## config.mk

```make
export PLATFORM = asap7
export DESIGN_NAME = mem1p_ctrl
export DESIGN_NICKNAME = d
export VERILOG_FILES = /design/src/rtl/mem1p_ctrl.sv
export SDC_FILE = /design/constraint.sdc
export NUM_CORES = 1
export LEC_CHECK = 0
export ABC_AREA = 0
export BUFFER_PORTS_ARGS = -buffer_cell BUFx2_ASAP7_75t_R
export CORE_AREA = 1.2 1.2 16 16.2
export CORNER = BC
export DETAILED_ROUTE_END_ITERATION = 7
export DIE_AREA = 0 0 17.2 17.4
export SKIP_LAST_GASP = 1
export SLEW_MARGIN = 15
export SYNTH_ARGS = -nofsm -noshare
export SYNTH_HDL_FRONTEND = slang
export SYNTH_SLANG_ARGS = --single-unit
```

## constraint.sdc

```tcl
# times in ps, capacitances in fF
create_clock -name clk -period 300 [get_ports clk]
set_input_delay 15 -clock clk [delete_from_list [all_inputs] [get_ports clk]]
set_output_delay 15 -clock clk [all_outputs]
set_load 5 [all_outputs]
```

## src/rtl/mem1p_ctrl.sv

```systemverilog
// Single-port RAM access controller: write/read arbitration plus a credit-protected response FIFO.
// Optional macro MEM1P_CTRL_WPRI_EN selects fixed write priority instead of round-robin.
module mem1p_ctrl #(
  parameter int unsigned   DEPTH      = 2048,
  parameter int unsigned   WIDTH      = 24,
  parameter int unsigned   RBUF_DEPTH = 4,
  localparam int unsigned  A          = (DEPTH > 1) ? $clog2(DEPTH) : 1
) (
  input  logic             clk,
  input  logic             rst_n,
  input  logic             wr_valid,
  output logic             wr_ready,
  input  logic [A-1:0]     wr_addr,
  input  logic [WIDTH-1:0] wr_data,
  input  logic             rq_valid,
  output logic             rq_ready,
  input  logic [A-1:0]     rq_addr,
  output logic             rd_valid,
  input  logic             rd_ready,
  output logic [WIDTH-1:0] rd_data,
  output logic [A-1:0]     mem_addr,
  output logic [WIDTH-1:0] mem_din,
  output logic             mem_me,
  output logic             mem_wnr,
  input  logic [WIDTH-1:0] mem_dout
);

  localparam int unsigned CW = $clog2(RBUF_DEPTH + 1);
  localparam int unsigned PW = (RBUF_DEPTH > 1) ? $clog2(RBUF_DEPTH) : 1;

  logic [1:0]       issue_sr_q;
  logic [CW-1:0]    count_q;
  logic [PW-1:0]    head_q, tail_q;
  logic [WIDTH-1:0] rbuf_q [RBUF_DEPTH];
  logic             read_ok, push, pop;

  function automatic logic [PW-1:0] ptr_inc(input logic [PW-1:0] p);
    return (p == PW'(RBUF_DEPTH - 1)) ? '0 : p + PW'(1);
  endfunction

  // Credit counts reads still in the RAM pipeline; uses registered count only so
  // a pop never feeds back combinationally into rq_ready.
  assign read_ok = (32'(count_q) + 32'(issue_sr_q[0]) + 32'(issue_sr_q[1])) < RBUF_DEPTH;

`ifdef MEM1P_CTRL_WPRI_EN
  always_comb begin
    wr_ready = 1'b0;
    rq_ready = 1'b0;
    if (rst_n) begin
      wr_ready = wr_valid;
      rq_ready = !wr_valid && rq_valid && read_ok;
    end
  end
`else
  logic last_rd_q;  // 1 = last grant went to the read channel

  always_comb begin
    wr_ready = 1'b0;
    rq_ready = 1'b0;
    if (rst_n) begin
      if (wr_valid && rq_valid && read_ok) begin
        wr_ready = last_rd_q;
        rq_ready = !last_rd_q;
      end else begin
        wr_ready = wr_valid;
        rq_ready = !wr_valid && rq_valid && read_ok;
      end
    end
  end

  always_ff @(posedge clk or negedge rst_n) begin
    if (!rst_n) begin
      last_rd_q <= 1'b1;
    end else if (wr_ready || rq_ready) begin
      last_rd_q <= rq_ready;
    end
  end
`endif

  assign mem_me   = wr_ready | rq_ready;
  assign mem_wnr  = wr_ready;
  assign mem_addr = wr_ready ? wr_addr : (rq_ready ? rq_addr : '0);
  assign mem_din  = wr_ready ? wr_data : '0;

  // issue_sr_q[1] marks the cycle in which the RAM output register holds that read's data.
  assign push     = issue_sr_q[1];
  assign rd_valid = (count_q != '0);
  assign pop      = rd_valid && rd_ready;
  assign rd_data  = rd_valid ? rbuf_q[head_q] : '0;

  always_ff @(posedge clk or negedge rst_n) begin
    if (!rst_n) begin
      issue_sr_q <= '0;
      count_q    <= '0;
      head_q     <= '0;
      tail_q     <= '0;
    end else begin
      issue_sr_q <= {issue_sr_q[0], rq_ready};
      if (push && !pop) begin
        count_q <= count_q + CW'(1);
      end else if (pop && !push) begin
        count_q <= count_q - CW'(1);
      end
      if (push) tail_q <= ptr_inc(tail_q);
      if (pop)  head_q <= ptr_inc(head_q);
    end
  end

  always_ff @(posedge clk) begin
    if (push) rbuf_q[tail_q] <= mem_dout;
  end

  assert property (@(posedge clk) disable iff (!rst_n)
    !(push && !pop && (32'(count_q) == RBUF_DEPTH)));
  assert property (@(posedge clk) disable iff (!rst_n) !(wr_ready && rq_ready));

endmodule
```

==> results.sh <==
export IMPL_grt_overflow_total=0
export IMPL_ys_warnings_count=1
export IMPL_cts_root_buf="BUFx4"
export IMPL_required_ps=285
export IMPL_drive_above_1_share_pct=44.8
export IMPL_grt_max_degree=47
export IMPL_coreArea_um2=219
export IMPL_finalCritPeriodShare_pct=95.1
export IMPL_synth_compound_area_share_pct=25.9
export IMPL_final_setup_viol_count=0
export IMPL_synth_adder_area_share_pct=0.444
export IMPL_row_count=55
export IMPL_clock_path_buffers=2
export IMPL_grt_pass1_vias=5623
export IMPL_yosysUniqueCellTypes=27
export IMPL_start_kind="flop"
export IMPL_dieHeight_um=17.4
export IMPL_max_slew_worst_pin_slew_ps=124
export IMPL_critPathTopFamily="flip-flops"
export IMPL_totalPowerFinal_mw=3.36
export IMPL_die_area_um2=299
export IMPL_fill_cells=1097
export IMPL_slew_viol_final=0
export IMPL_clock_sinks=106
export IMPL_cts_tree="built"
export IMPL_wire_per_inst_um=1.89
export IMPL_hp_class="in -> reg"
export IMPL_place_inst=821
export IMPL_vias=5824
export IMPL_cts_setup_buffers=0
export IMPL_synthSimpleGateAreaFrac_pct=21.9
export IMPL_syn2layout_area_growth_pct=23.2
export IMPL_min_period_ps=285
export IMPL_share_clk_of_total_power_pct=10.2
export IMPL_via_per_inst=6.53
export IMPL_status="completed"
export IMPL_drt_total_wl_mm=1.69
export IMPL_routabilityCongestion=0.582
export IMPL_topRoutingLayerUsed="M5"
export IMPL_stdcell_count=892
export IMPL_drtAntennaViolNets=0
export IMPL_drc=0
export IMPL_yosys_area_share_xor_xnor_pct=1.06
export IMPL_port_buffers=138
export IMPL_grt_total_usage_pct=6.76
export IMPL_synth_seq_area_share_pct=42.1
export IMPL_clk_latency_ps=50
export IMPL_drtIter0Drc=117
export IMPL_ir_drop_uv=9080
export IMPL_cts_inserted_buffers=9
export IMPL_final_cell_mix="BUFx2, DFFHQNx1, AO21x1"
export IMPL_synth_comb_area_leader="compound AO/OA/AOI/OAI gates"
export IMPL_whs_ps=3.01
export IMPL_tns_ps=0
export IMPL_grt_pass1_wl_mm=2.66
export IMPL_p_seq_share_pct=37.6
export IMPL_cp_buffers_inverters=1
export IMPL_wl_m2_um=651
export IMPL_clk_pin_slew_ps=23
export IMPL_rsz0062_at_grt="false"
export IMPL_io_pins=139
export IMPL_cp_cell_sequence="MAJx2 -> OA211x2 -> NAND2x2 -> AO33x2 -> BUFx2"
export IMPL_switchingPower_mw=1.27
export IMPL_wl_m4_um=128
export IMPL_syn_area_um2=75.6
export IMPL_power_leakage_nw=54.5
export IMPL_hpwl_mm=1.15
export IMPL_p_int_mw=2.08
export IMPL_arrival_ps=270
export IMPL_max_slew_margin_pct=61.2
export IMPL_crit_fanout=36
export IMPL_comb_power_share_pct=52.1
export IMPL_hold_viol=0
export IMPL_max_stage_delay_ps=62
export IMPL_finClkSkew_ps=3.77
export IMPL_end_kind="output port"
export IMPL_slowest_stage="DFFASRHQNx1"
export IMPL_final_common_cell="BUFx2"
export IMPL_max_cap_violations=0
export IMPL_preCtsSetupSlack_ps=74.6
export IMPL_synthesis_instances=598
export IMPL_ys_seq_elements=106
export IMPL_syn_avg_cell_area_um2=0.126
export IMPL_wl_m3_um=812
export IMPL_power_density_nw_per_um2=36100
export IMPL_antenna_cells=0
export IMPL_switching_share_pct=37.9
export IMPL_final_net_count=853
export IMPL_initial_core_util_pct=34.5
export IMPL_finalWorstSetupSlack_ps=14.8
export IMPL_die_width_um=17.2
export IMPL_path_class="reg -> out"
export IMPL_first_pass_iters=3
export IMPL_fmax_mhz=3510
export IMPL_htreeDepth=3
Yosys cell counts, drive strengths merged:
master     instances  share of area (%)
AND3              30                3.5
DFFHQN            96                 37
AND2               5               0.58
AO33              11                2.1
NAND3              1               0.21
OR2                1               0.12
XOR2               1               0.21
OR3                3               0.35
NAND2             74                8.6
TIEHI              1              0.058
FA                 1               0.27
OA211             50                7.7
NOR2              71                8.2
OA21              53                7.2
AO21              74                8.6
INV               60                3.5
MAJ                1               0.17
OR4                2               0.27
AO32               1               0.15
DFFASRHQN         10                5.0
AO22               1               0.17
BUF               47                5.1
XNOR2              4               0.85
registers in the layout, indices dropped and copies added (netlist names):
register and count:
count_q 3, last_rd_q 1, head_q 2, rbuf_q 96
tail_q 2, issue_sr_q 2
worst min-delay path: stages:
cell    delay, ps
BUFx2          10
BUFx2          12
BUFx2          14
AO21x1         15
power groups by stage:
stage | clock, mW | combinational, mW | sequential [mW]
2_1_floorplan | 0 | 1.48 | 1.26
3_3_place_gp | 0 | 1.72 | 1.28
6_report | 0.343 | 1.75 | 1.26
5_1_grt | 0.364 | 1.83 | 1.28
3_5_place_dp | 0 | 1.74 | 1.29
4_1_cts | 0.350 | 1.76 | 1.27
cell type report:
class | instances | area, µm² | share of cell area [%]
tie cells | 10 | 0.437 | 0.470
inverters | 60 | 2.65 | 2.85
clock buffers | 11 | 1.59 | 1.71
clock inverters | 5 | 0.889 | 0.955
repair buffers | 206 | 15.3 | 16.5
well taps | 110 | 3.21 | 3.45
multi-input cells | 384 | 37.2 | 40.0
flip-flops and latches | 106 | 31.8 | 34.1
metrics by stage:
step           utilization [%]  instance area, µm²
6_report                  42.5                93.1
5_1_grt                   42.5                93.1
4_1_cts                   42.5                93.0
3_5_place_dp              39.6                86.6
3_3_place_gp              39.6                86.6
2_1_floorplan                -                75.9
final timing paths:
path	cells after the start	end	start	slack, ps
worst max-delay path	5	mem_addr[4]	count_q[0]	15
worst min-delay path	4	rbuf_q[1][1]	mem_dout[1]	3
worst max register to register	7	count_q[1]	count_q[0]	72
worst min register to register	1	issue_sr_q[1]	issue_sr_q[0]	38
max in group asynchronous	4	last_rd_q	rst_n	256
min in group asynchronous	4	issue_sr_q[1]	rst_n	14
what timing repair did:
action	CTS	global route
endpoints found under the hold margin	109	4
resized for setup	0	0
hold buffers	53	2
setup endpoints to repair	0	0
logic make-up after synthesis:
kind of cell	Yosys count
xor gates and xnor gates	5
adders and majority gates	2
and+or+nand+nor	187
buffers and inverters	107
AOI/OAI and AO/OA	190
DFF	106
other	1
metal layers:
layer  GRT usage (%)  up-vias
M4              2.46      102
M3              13.7      303
M5              2.86        0
M2              14.1     3069
M1                 -     2350
M6                 0        0
M7                 0        -
Power figures use the tool's default switching activity.
